### config.mk
export PLATFORM = ihp-sg13g2
export DESIGN_NAME = sar_controller_flat
export DESIGN_NICKNAME = d
export VERILOG_FILES = /design/src/rtl/sar_pkg.sv /design/src/rtl/sar_controller_if.sv /design/src/rtl/sar_bit_register.sv /design/src/rtl/sar_controller.sv /design/src/flat_wrapper.sv
export SDC_FILE = /design/constraint.sdc
export NUM_CORES = 1
export LEC_CHECK = 0
export BUFFER_PORTS_ARGS = -buffer_cell sg13g2_buf_2
export CELL_PAD_IN_SITES_DETAIL_PLACEMENT = 0
export CELL_PAD_IN_SITES_GLOBAL_PLACEMENT = 1
export CORE_UTILIZATION = 30
export CTS_BUF_LIST = sg13g2_buf_8
export DETAILED_ROUTE_END_ITERATION = 10
export GPL_ROUTABILITY_DRIVEN = 0
export PLACE_DENSITY = 0.67
export SKIP_LAST_GASP = 1
export SYNTH_ARGS = -nofsm -noshare
export SYNTH_HDL_FRONTEND = slang
export SYNTH_HIERARCHICAL = 1
export SYNTH_SLANG_ARGS = --single-unit
### constraint.sdc
create_clock -name clk -period 3.68 [get_ports clk]
set_clock_uncertainty 0.1 [all_clocks]
set_input_delay 0.368 -clock clk [delete_from_list [all_inputs] [get_ports clk]]
set_output_delay 0.368 -clock clk [all_outputs]
set_load 0.005 [all_outputs]
### src/rtl/sar_pkg.sv
// Shared definitions for the SAR ADC controller: FSM state values, default
// resolution and the trial-code helper used by the bit register.
package sar_pkg;

  localparam int DEFAULT_N_BITS = 10;

  typedef logic [31:0] sar_state_t;

  localparam sar_state_t IDLE      = 32'd0;
  localparam sar_state_t SAMPLE    = 32'd1;
  localparam sar_state_t HOLD_WAIT = 32'd2;
  localparam sar_state_t CONVERT   = 32'd3;
  localparam sar_state_t DONE      = 32'd4;

  // Next trial = bits already decided, plus a tentative one at bit_pos.
  function automatic logic [31:0] sar_trial(input logic [31:0] partial, input int bit_pos);
    return partial | (32'd1 << bit_pos);
  endfunction

endpackage

### src/rtl/sar_controller_if.sv
// Signal bundle between the SAR controller (master) and its environment:
// conversion handshake, sample/hold control, held voltage and DAC trial code.
interface sar_controller_if #(parameter int N_BITS = sar_pkg::DEFAULT_N_BITS);

  logic              start;
  logic              sh_control_digital;
  logic [N_BITS-1:0] held_voltage_real;
  logic [N_BITS-1:0] dac_code;
  logic [N_BITS-1:0] code_out;
  logic              code_valid;
  logic              busy;

  modport master (
    input  start, held_voltage_real,
    output sh_control_digital, dac_code, code_out, code_valid, busy
  );

  modport slave (
    output start, held_voltage_real,
    input  sh_control_digital, dac_code, code_out, code_valid, busy
  );

endinterface

### src/rtl/sar_bit_register.sv
// Successive-approximation register: holds the partial result, the bit under
// test and the current trial code; load starts a search, decide resolves one bit.
module sar_bit_register
  import sar_pkg::*;
#(
  parameter int N_BITS = DEFAULT_N_BITS,
  localparam int BIT_W = (N_BITS > 1) ? $clog2(N_BITS) : 1
) (
  input  logic              clk,
  input  logic              reset,
  input  logic              load,
  input  logic              decide,
  input  logic [N_BITS-1:0] held,
  output logic [N_BITS-1:0] result,
  output logic [BIT_W-1:0]  bit_idx,
  output logic [N_BITS-1:0] trial
);

  localparam logic [BIT_W-1:0] TOP_BIT = BIT_W'(N_BITS - 1);

  logic [N_BITS-1:0] result_q, result_d;
  logic [BIT_W-1:0]  bit_idx_q, bit_idx_d;
  logic [N_BITS-1:0] trial_q, trial_d;
  logic [N_BITS-1:0] decided;

  always_comb begin
    result_d  = result_q;
    bit_idx_d = bit_idx_q;
    trial_d   = trial_q;
    // Ideal comparator: the bit stays set when the held level reaches the trial.
    decided          = result_q;
    decided[bit_idx_q] = (held >= trial_q);

    if (load) begin
      result_d  = '0;
      bit_idx_d = TOP_BIT;
      trial_d   = N_BITS'(sar_trial(32'd0, N_BITS - 1));
    end else if (decide) begin
      result_d = decided;
      if (bit_idx_q != '0) begin
        bit_idx_d = bit_idx_q - 1'b1;
        trial_d   = N_BITS'(sar_trial(32'(decided), int'(bit_idx_q) - 1));
      end else begin
        trial_d = '0;
      end
    end
  end

  always_ff @(posedge clk) begin
    if (reset) begin
      result_q  <= '0;
      bit_idx_q <= '0;
      trial_q   <= '0;
    end else begin
      result_q  <= result_d;
      bit_idx_q <= bit_idx_d;
      trial_q   <= trial_d;
    end
  end

  assign result  = result_q;
  assign bit_idx = bit_idx_q;
  assign trial   = trial_q;

endmodule

### src/rtl/sar_controller.sv
// SAR ADC controller: track/hold sequencing, binary search and result hand-off.
// Define SAR_CONTINUOUS_EN to restart sampling straight after every conversion.
module sar_controller
  import sar_pkg::*;
#(
  parameter int N_BITS        = DEFAULT_N_BITS,
  parameter int SAMPLE_CYCLES = 4,
  parameter int SETTLE_CYCLES = 1,
  localparam int BIT_W = (N_BITS > 1) ? $clog2(N_BITS) : 1
) (
  input  logic             clk,
  input  logic             reset,
  sar_controller_if.master bus
);

  sar_state_t        state_q, state_d;
  logic [31:0]       cnt_q, cnt_d;
  logic              sh_control_q, sh_control_d;
  logic              busy_q, busy_d;
  logic [N_BITS-1:0] code_out_q, code_out_d;
  logic              code_valid_q, code_valid_d;

  logic              load;
  logic              decide;
  logic [N_BITS-1:0] result;
  logic [BIT_W-1:0]  bit_idx;
  logic [N_BITS-1:0] trial;

  sar_bit_register #(.N_BITS(N_BITS)) u_bits (
    .clk    (clk),
    .reset  (reset),
    .load   (load),
    .decide (decide),
    .held   (bus.held_voltage_real),
    .result (result),
    .bit_idx(bit_idx),
    .trial  (trial)
  );

  always_comb begin
    state_d = state_q;
    cnt_d   = cnt_q;
    load    = 1'b0;
    decide  = 1'b0;

    case (state_q)
      IDLE: begin
        if (bus.start) begin
          state_d = SAMPLE;
          cnt_d   = '0;
        end
      end
      SAMPLE: begin
        if (cnt_q == 32'(SAMPLE_CYCLES - 1)) begin
          state_d = HOLD_WAIT;
          cnt_d   = '0;
        end else begin
          cnt_d = cnt_q + 32'd1;
        end
      end
      HOLD_WAIT: begin
        // The sample/hold output only becomes valid one cycle after it captures.
        state_d = CONVERT;
        load    = 1'b1;
        cnt_d   = '0;
      end
      CONVERT: begin
        if (cnt_q == 32'(SETTLE_CYCLES - 1)) begin
          decide = 1'b1;
          cnt_d  = '0;
          if (bit_idx == '0) state_d = DONE;
        end else begin
          cnt_d = cnt_q + 32'd1;
        end
      end
      DONE: begin
        cnt_d = '0;
`ifdef SAR_CONTINUOUS_EN
        state_d = SAMPLE;
`else
        state_d = IDLE;
`endif
      end
      default: state_d = IDLE;
    endcase

    sh_control_d = (state_d == HOLD_WAIT) || (state_d == CONVERT);
    busy_d       = (state_d != IDLE);
    code_valid_d = (state_q == DONE);
    code_out_d   = (state_q == DONE) ? result : code_out_q;
  end

  always_ff @(posedge clk) begin
    if (reset) begin
      state_q      <= IDLE;
      cnt_q        <= '0;
      sh_control_q <= 1'b0;
      busy_q       <= 1'b0;
      code_out_q   <= '0;
      code_valid_q <= 1'b0;
    end else begin
      state_q      <= state_d;
      cnt_q        <= cnt_d;
      sh_control_q <= sh_control_d;
      busy_q       <= busy_d;
      code_out_q   <= code_out_d;
      code_valid_q <= code_valid_d;
    end
  end

  assign bus.sh_control_digital = sh_control_q;
  assign bus.dac_code           = trial;
  assign bus.code_out           = code_out_q;
  assign bus.code_valid         = code_valid_q;
  assign bus.busy               = busy_q;

endmodule

### src/flat_wrapper.sv
// flat-port wrapper written by rule: the top's interface ports become plain ports
module sar_controller_flat import sar_pkg::*;
#(
  parameter int N_BITS        = DEFAULT_N_BITS,
  parameter int SAMPLE_CYCLES = 4,
  parameter int SETTLE_CYCLES = 1,
  localparam int BIT_W = (N_BITS > 1) ? $clog2(N_BITS) : 1
)
  (clk, reset, bus_start, bus_held_voltage_real, bus_sh_control_digital, bus_dac_code, bus_code_out, bus_code_valid, bus_busy);
  sar_controller_if #(.N_BITS(N_BITS)) bus_i ();
  input  logic clk;
  input  logic reset;
  input wire logic [$bits(bus_i.start)-1:0] bus_start;
  input wire logic [$bits(bus_i.held_voltage_real)-1:0] bus_held_voltage_real;
  output wire logic [$bits(bus_i.sh_control_digital)-1:0] bus_sh_control_digital;
  output wire logic [$bits(bus_i.dac_code)-1:0] bus_dac_code;
  output wire logic [$bits(bus_i.code_out)-1:0] bus_code_out;
  output wire logic [$bits(bus_i.code_valid)-1:0] bus_code_valid;
  output wire logic [$bits(bus_i.busy)-1:0] bus_busy;
  assign bus_i.start = bus_start;
  assign bus_i.held_voltage_real = bus_held_voltage_real;
  assign bus_sh_control_digital = bus_i.sh_control_digital;
  assign bus_dac_code = bus_i.dac_code;
  assign bus_code_out = bus_i.code_out;
  assign bus_code_valid = bus_i.code_valid;
  assign bus_busy = bus_i.busy;
  sar_controller #(.N_BITS(N_BITS), .SAMPLE_CYCLES(SAMPLE_CYCLES), .SETTLE_CYCLES(SETTLE_CYCLES)) u_core (.clk(clk), .reset(reset), .bus(bus_i));
endmodule
==> run_results.csv, run 1 <==
group,metric,value,unit
run_status,status,"finished with violations",
run_status,violations,"fanout limit",
placed_design,place.port_buffers,35,
timing,hold_viol,0,
clock_tree,cts_tree,"done",
die,io_pins,36,
route,drtAntennaViolNets,0,
setup_path,cp-end-kind,"flip-flop",
synthesis,synth-main-ff-cell,"dfrbpq_1",
clock_tree,clock_tree.root_cell,"buf_8",
die,die-height,194,um
clock_tree,clk_path_buf_depth,2,
setup_path,slowest_delay,0.30,ns
clock_tree,cts_sinks,71,
pwr,power_density,191,mW/mm^2
die,dieArea,0.0376,sq mm
setup_path,required,3.69,ns
timing,hold_ws,0.189,ns
clock_tree,cts_buffers,17,
pwr,power,1.67,mW
synthesis,synth_top_cell_by_area,"dfrbpq_1",
timing,fin_crit_sh,57.8,%
synthesis,netlist_area,0.00759,sq mm
route,totalWireLength,15000,um
global_routing,gr-total-overflow,0,
setup_path,cpMaxStageDelayCell,"nor4_2",
synthesis,ys_seq_elements,71,
timing,slew_violations,0,
placed_design,placed_area,0.00828,sq mm
setup_path,crit_type,"reg -> reg",
placed_design,hpwl,11600,um
placed_design,dp_slack,1.56,ns
layout,antennaDiodeCount,0,
timing,drv_fanout,1,
timing,max-slew-margin-rel,84.4,%
global_routing,antenna_found_initial,0,
clock_tree,cts_setup_buffers,0,
synthesis,ys_seq_area_share,45.9,%
synthesis,yosysWarnings,5,
route,via_per_inst,6.04,
layout,final_cells,629,
setup_path,critPathArrivalTime,2.14,ns
die,die_w,194,um
timing,setup_slack,1.55,ns
layout,fin_nets,635,
setup_path,path_cells,"nor4_1 -> nand2_1 -> nor4_2 -> and4_1 -> buf_1 -> nand2b_1 -> nor3_1 -> o21ai_1 -> a21oi_2",
timing,period_minus_slack,2.13,ns
die,tap_cells,0,
route,drc,0,
pwr,p_leak,1010,nW
die,initial_core_util,30.9,%
timing,rsz0062_at_grt,"no",
global_routing,grt_pass1_wl,24200,um
synthesis,synth.top_cell.area_share,45.9,%
layout,area_growth,15.1,%
clock_tree,clkTransAtPathRegs,0.03,ns
global_routing,grt_pass1_vias,3900,
global_routing,grtUsageTotal,5.68,%
setup_path,worstPathMaxFanout,7,
placed_design,dp.cells,603,
clock_tree,cts.repair.resized,0,
synthesis,synth_most_common_cell,"dfrbpq_1",
synthesis,avgSynthCellArea,15.2,sq um
route,drtIter0Drc,186,
synthesis,yosys-top-cells-area,"dfrbpq_1 46%, o21ai_1 5.5%, nand2_1 5.1%",
timing,setup_viol,0,
job,cap_viol_max_count,0,
synthesis,synthCells,498,
setup_path,startpoint_type,"flip-flop",
global_routing,grt_start_max_net_pins,17,
layout,final_util,35.6,%
clock_tree,clk_latency,0.23,ns
timing,setup_tns,0,ns
clock_tree,htreeDepth,4,
timing,fmax,470,MHz
min_path,hold_path_class,"in -> reg",
clock_tree,holdBufCountCts,0,
synthesis,synthDistinctLibCells,35,
pwr,vdd_drop_max,1910,uV
die,rows,41,
route,routedWlPerCell,23.8,um
timing,worst_pin_slew,0.392,ns
layout,drive_above_1_share,11.1,%
layout,nFillCells,1635,
synthesis,synth_common_cells,"71 x dfrbpq_1, 53 x nand2_1, 47 x nor2_1, 46 x o21ai_1, 42 x a21oi_1",
die,core,0.0245,sq mm
route,num_vias,3802,
route,drt-pass1-iter-count,5,
layout,fin_area,0.00873,sq mm
[power breakdown]
group          internal [mW]  switching [mW]  total [mW]
clock                  0.343           0.227       0.571
combinational         0.0138          0.0345      0.0484
sequential              1.05         0.00154        1.05
total                   1.40           0.263        1.67
[worst max-delay path, delay by kind of cell (launching register included)]
| kind | cells | cell delay [ns] |
|---|---|---|
| AO/OA/AOI/OAI | 2 | 0.17 |
| buffers and inverters | 1 | 0.18 |
| AND/OR/NAND/NOR | 6 | 1.35 |
| flip-flops | 1 | 0.22 |
[flip-flops by register name, summed over array words and instances, names as in the netlist]
| register | flops |
|---|---|
| u_core/bus.code_out | 10 |
| u_core/bus.sh_control_digital | 1 |
| u_core/u_bits/bit_idx | 4 |
| u_core/u_bits/trial | 10 |
| u_core/u_bits/result | 10 |
| u_core/state_q | 2 |
| u_core/bus.code_valid | 1 |
| u_core/cnt_q | 32 |
| u_core/bus.busy | 1 |
[cells by family (layout without fill, tap and decap cells)]
family / Yosys count / after routing / share of synthesized area [%]
AO/OA/AOI/OAI: 118 / 118 / 15.8
other: 2 / 71 / 0.191
multiplexers: 1 / 1 / 0.239
flip-flops: 71 / 71 / 45.9
XOR/XNOR: 16 / 16 / 3.06
buffers and inverters: 46 / 108 / 5.62
AND/OR/NAND/NOR: 244 / 244 / 29.2
[final cells by class]
cell class,count,area (sq um),share of cell area (%)
clock buffers,17,401,4.59
clock inverters,9,49.0,0.561
inverters,20,109,1.25
multi-input cells,379,3670,42.0
flip-flops and latches,71,3480,39.8
tie cells,71,515,5.90
repair buffers,62,513,5.88
[cells in the final DEF, fill, tap and decap left out, types with 3 or more instances in the layout]
master / n
tiehi: 71
o21ai_1: 46
xnor2_1: 7
nor2b_1: 11
buf_8: 17
nand4_1: 11
nand3_1: 15
buf_1: 27
buf_2: 35
or2_1: 10
inv_1: 29
nor2_2: 4
xor2_1: 9
and2_1: 10
a221oi_1: 9
nand2b_1: 18
nor2_1: 47
a21oi_2: 10
nor3_1: 27
a21o_1: 3
dfrbpq_1: 71
a21oi_1: 42
and3_1: 4
nor4_1: 13
and4_1: 10
a22oi_1: 8
nand2_1: 53
nand3b_1: 4
[layer usage]
metal | wire [um] | vias up | global-route usage (%)
Metal5 | 1 | - | 0
Metal2 | 7700 | 1726 | 13.7
Metal1 | - | 1993 | -
Metal3 | 6830 | 81 | 9.37
Metal4 | 432 | 2 | 0.0474
[path summary, 6_finish.rpt]
| kind | start | slack, ns | end | cells after the start |
|---|---|---|---|---|
| max | u_core/cnt_q[26] | 1.55 | u_core/u_bits/result[0] | 9 |
| min | reset | 0.19 | u_core/cnt_q[1] | 2 |
| max reg2reg | u_core/cnt_q[26] | 1.55 | u_core/u_bits/result[0] | 9 |
| min reg2reg | u_core/bus.code_out[7] | 0.20 | u_core/bus.code_out[7] | 2 |
Note: power is estimated with default switching activity, not from simulation.
==> inputs of run 2 (changes only) <==
Clock period 3.68 ns to 2.15 ns, I/O delays scaled along.
==> run_results.csv, run 2 (synthesized netlist as in run 1, its figures left out) <==
group,metric,value,unit
run_status,status,"finished with violations",
run_status,violations,"fanout limit",
timing,setup_viol,0,
layout,largest_reg_flops,32,
setup_path,startpoint_type,"flip-flop",
layout,max_flop_register,"u_core/cnt_q",
global_routing,grt_pass1_wl,23700,um
min_path,hold_path_class,"in -> reg",
min_path,hp-start,"reset",
pwr,power_density,326,mW/mm^2
timing,rsz0062_at_grt,"no",
timing,drv_fanout,1,
layout,layout_common_cells,"71 x dfrbpq_1, 71 x tiehi, 53 x nand2_1, 47 x nor2_1, 46 x o21ai_1",
clock_tree,clk_path_buf_depth,2,
global_routing,grtUsageTotal,5.48,%
timing,setup_tns,0,ns
setup_path,worstPathMaxFanout,8,
clock_tree,clkTransAtPathRegs,0.03,ns
clock_tree,cts_sinks,71,
timing,max-slew-margin-rel,84.8,%
route,num_vias,3772,
clock_tree,cts.repair.resized,0,
setup_path,critPathArrivalTime,1.87,ns
route,drtIter0Drc,155,
pwr,p_int,2.40,mW
die,dieArea,0.0376,sq mm
route,via_per_inst,5.97,
layout,fin_nets,638,
clock_tree,htreeDepth,4,
placed_design,place.port_buffers,35,
job,cap_viol_max_count,0,
setup_path,worst_r2r_path_depth,10,
die,io_pins,36,
layout,drive_above_1_share,11.1,%
die,core,0.0245,sq mm
setup_path,rr_endpoint,"u_core/u_bits/result[9]",
min_path,min_to,"u_core/cnt_q[1]",
clock_tree,cts_tree,"done",
setup_path,worst-r2r-setup-slack,0.28,ns
route,routedWlPerCell,23.2,um
timing,fin_crit_sh,86.8,%
global_routing,grt_start_max_net_pins,17,
pwr,clkPwrFrac,34.1,%
timing,period_minus_slack,1.87,ns
layout,multi_input_area,0.00367,sq mm
die,tap_cells,0,
die,initial_core_util,30.9,%
setup_path,cp-end-kind,"flip-flop",
die,die_w,194,um
route,drt-pass1-iter-count,4,
global_routing,gr-total-overflow,0,
setup_path,crit_type,"reg -> reg",
pwr,p_leak,1010,nW
pwr,vdd_drop_max,3020,uV
layout,final_util,35.7,%
layout,regArea,0.00348,sq mm
pwr,switching_share,15.6,%
min_path,whs_path_depth,2,
die,die-height,194,um
clock_tree,holdBufCountCts,0,
setup_path,required,2.16,ns
clock_tree,clock_tree.root_cell,"buf_8",
layout,antennaDiodeCount,0,
timing,worst_pin_slew,0.382,ns
setup_path,reg2reg_from,"u_core/cnt_q[12]",
clock_tree,clk_latency,0.23,ns
timing,fmax,536,MHz
global_routing,antenna_found_initial,0,
layout,nFillCells,1647,
global_routing,grt_pass1_vias,3863,
timing,slew_violations,0,
clock_tree,cts_buffers,17,
route,totalWireLength,14700,um
pwr,pwr-share-seq,63.0,%
route,drc,0,
route,drtAntennaViolNets,0,
layout,area_growth,15.4,%
pwr,combPwrFrac,2.9,%
die,rows,41,
timing,hold_viol,0,
clock_tree,cts_setup_buffers,0,
placed_design,hpwl,11400,um
pwr,power_switching,0.445,mW
[run 2: changes by cell type in the layout (fill, tap and decap cells not counted)]
cell / previous run / this run
buf_1: 27 / 30
[run 2: metrics by stage]
| step | hold slack [ns] | cell area [sq um] | setup slack, ns | power [mW] | instances |
|---|---|---|---|---|---|
| 4_1_cts | 0.0488 | 8750 | 0.255 | 2.88 | 632 |
| 3_3_place_gp | 0.189 | 8300 | 0.294 | 1.89 | 606 |
| 6_report | 0.0606 | 8750 | 0.285 | 2.85 | 632 |
| 2_1_floorplan | 0.168 | 8090 | 0.419 | 1.88 | 567 |
| 3_5_place_dp | 0.191 | 8300 | 0.280 | 1.89 | 606 |
| 5_1_grt | 0.0467 | 8750 | 0.119 | 2.95 | 632 |
[run 2: layout make-up]
cell class,instances,share of cell area (%)
Clock inverter,9,0.560
Clock buffer,17,4.58
Tie cell,71,5.89
Timing Repair Buffer,65,6.11
Sequential cell,71,39.7
Inverter,20,1.24
Multi-Input combinational cell,379,41.9
[run 2: worst max-delay path by stage]
stage,start,to,depth (start not counted)
after floorplan,u_core/cnt_q[12],u_core/u_bits/result[0],9
after global placement,u_core/cnt_q[28],u_core/u_bits/result[9],10
after detailed placement,u_core/cnt_q[28],u_core/u_bits/result[9],10
final,u_core/cnt_q[12],u_core/u_bits/result[9],10
after global routing,u_core/cnt_q[18],u_core/u_bits/trial[7],9
after CTS,u_core/cnt_q[28],u_core/u_bits/result[9],10
[run 2: power groups by stage]
stage	sequential, mW	clock, mW	combinational [mW]
after floorplan	1.81	0	0.0652
after detailed placement	1.81	0	0.0802
final	1.80	0.972	0.0822
after global routing	1.79	1.06	0.0939
after CTS	1.80	1.00	0.0805
after global placement	1.81	0	0.0798
[run 2: routing by layer]
layer	vias up	track usage (%)	routed length, um
Metal1	1994	-	-
Metal2	1731	12.4	7410
Metal5	-	0	0
Metal3	47	9.71	7060
Metal4	0	0	185
[run 2: worst max-delay path, cell delays in order (launching register included)]
cell and delay [ns]:
dfrbpq_1 0.23, nor4_1 0.19, nand2_1 0.09, nor4_2 0.19, and4_1 0.24, buf_1 0.17
buf_1 0.17, buf_1 0.13, nand2_1 0.06, nor3_1 0.10, nor3_1 0.06
==> inputs of run 3 (changes only) <==
Settings changed: BUFFER_PORTS_ARGS -buffer_cell sg13g2_buf_2 to -buffer_cell sg13g2_buf_4.
==> run_results.csv, run 3 (synthesized netlist as in run 1, its figures left out) <==
group,metric,value,unit
die,die_w,194,um
route,drc,0,
die,dieArea,0.0376,sq mm
setup_path,path_common_cell,"buf_1",
timing,fmax,530,MHz
clock_tree,cts.repair.resized,0,
die,die-height,194,um
setup_path,required,2.16,ns
timing,fin_crit_sh,87.8,%
layout,antennaDiodeCount,0,
clock_tree,holdBufCountCts,0,
clock_tree,cts_tree,"done",
clock_tree,clock_tree.root_cell,"buf_8",
clock_tree,clk_path_buf_depth,2,
route,routedWlPerCell,23.8,um
placed_design,placed_area,0.00850,sq mm
clock_tree,cts_setup_buffers,0,
route,num_vias,3751,
setup_path,cpMaxStageDelayCell,"and4_1",
pwr,power,2.86,mW
clock_tree,htreeDepth,4,
placed_design,dp_slack,0.274,ns
job,cap_viol_max_count,0,
die,io_pins,36,
layout,area_growth,18.0,%
timing,rsz0062_at_grt,"no",
timing,setup_viol,0,
layout,fin_nets,639,
clock_tree,clkTransAtPathRegs,0.03,ns
route,drtAntennaViolNets,0,
pwr,p_leak,1010,nW
clock_tree,cts_sinks,71,
placed_design,hpwl,11800,um
route,drtIter0Drc,185,
global_routing,grt_pass1_vias,3755,
min_path,hp-start,"reset",
timing,period_minus_slack,1.89,ns
clock_tree,clk_latency,0.23,ns
setup_path,startpoint,"u_core/cnt_q[18]",
run_status,status,"finished with violations",
setup_path,crit_type,"reg -> reg",
setup_path,slowest_delay,0.24,ns
setup_path,reg2reg_from,"u_core/cnt_q[18]",
layout,max_flop_register,"u_core/cnt_q",
timing,worst_pin_slew,0.361,ns
placed_design,place.port_buffers,35,
setup_path,worst-r2r-setup-slack,0.26,ns
layout,nFillCells,1581,
timing,drv_fanout,1,
setup_path,startpoint_type,"flip-flop",
layout,layout_common_cells,"71 x dfrbpq_1, 71 x tiehi, 53 x nand2_1, 47 x nor2_1, 46 x o21ai_1",
min_path,hold_path_class,"in -> reg",
layout,drive_above_1_share,11.1,%
timing,setup_slack,0.263,ns
timing,hold_ws,0.119,ns
min_path,whs_path_depth,3,
timing,setup_tns,0,ns
pwr,power_density,319,mW/mm^2
clock_tree,cts_buffers,17,
timing,hold_viol,0,
timing,slew_violations,0,
setup_path,path_cells,"nor4_1 -> nand2_1 -> nor4_2 -> and4_1 -> buf_1 -> buf_1 -> buf_1 -> nand2_1 -> nor3_1 -> nor3_1",
layout,largest_reg_flops,32,
setup_path,cp_top_family,"simple AND/OR/NAND/NOR gates",
route,totalWireLength,15100,um
die,core,0.0245,sq mm
min_path,min_to,"u_core/cnt_q[0]",
global_routing,antenna_found_initial,0,
layout,fin_area,0.00895,sq mm
setup_path,rr_endpoint,"u_core/u_bits/result[9]",
die,rows,41,
die,tap_cells,0,
global_routing,grt_start_max_net_pins,17,
global_routing,gr-total-overflow,0,
pwr,vdd_drop_max,3190,uV
route,via_per_inst,5.93,
setup_path,cp-end-kind,"flip-flop",
die,initial_core_util,30.9,%
setup_path,cp_num_buf_inv,3,
global_routing,grtUsageTotal,5.61,%
route,drt-pass1-iter-count,4,
global_routing,grt_pass1_wl,24000,um
run_status,violations,"fanout limit",
setup_path,worst_r2r_path_depth,10,
timing,max-slew-margin-rel,85.6,%
setup_path,worstPathMaxFanout,7,
setup_path,critPathArrivalTime,1.89,ns
-- run 3: cell count changes in the layout (fill, tap and decap cells not counted) --
cell	before	now
buf_1	30	31
buf_4	0	35
buf_2	35	0
-- run 3: worst max path at each step --
stage	endpoint	slack [ns]	cells past startpoint
2_1_floorplan	u_core/u_bits/result[0]	0.42	9
3_3_place_gp	u_core/u_bits/result[9]	0.31	10
3_5_place_dp	u_core/u_bits/result[7]	0.27	9
4_1_cts	u_core/u_bits/result[7]	0.26	9
5_1_grt	u_core/u_bits/result[7]	0.07	9
6_report	u_core/u_bits/result[9]	0.26	10
-- run 3: cell type report --
| type | count | area (sq um) | share of cell area [%] |
|---|---|---|---|
| Clock buffer | 17 | 401 | 4.48 |
| Clock inverter | 9 | 49.0 | 0.547 |
| Inverter | 20 | 109 | 1.22 |
| Multi-Input combinational cell | 379 | 3670 | 41.0 |
| Sequential cell | 71 | 3480 | 38.9 |
| Tie cell | 71 | 515 | 5.76 |
| Timing Repair Buffer | 66 | 733 | 8.19 |
-- run 3: per-stage QoR --
stage	std cells	util, %
2_1_floorplan	567	-
3_3_place_gp	607	34.6
3_5_place_dp	607	34.6
4_1_cts	633	36.5
5_1_grt	633	36.5
6_report	633	36.5
-- run 3: metal layers --
layer | track usage (%) | vias up | routed length (um)
Metal1 | - | 1999 | -
Metal2 | 13.1 | 1688 | 7500
Metal3 | 9.64 | 61 | 7180
Metal4 | 0 | 3 | 362
Metal5 | 0 | - | 9
-- run 3: worst min-delay path: cells and delay by family --
kind,cells,cell delay [ns]
simple gates,1,0.04
compound gates,1,0.08
buf+inv,1,0.08
-- run 3: where the power goes --
group | internal (mW) | total [mW] | switching [mW]
Sequential | 1.79 | 1.80 | 0.00302
Combinational | 0.0290 | 0.0880 | 0.0590
Clock | 0.587 | 0.972 | 0.384
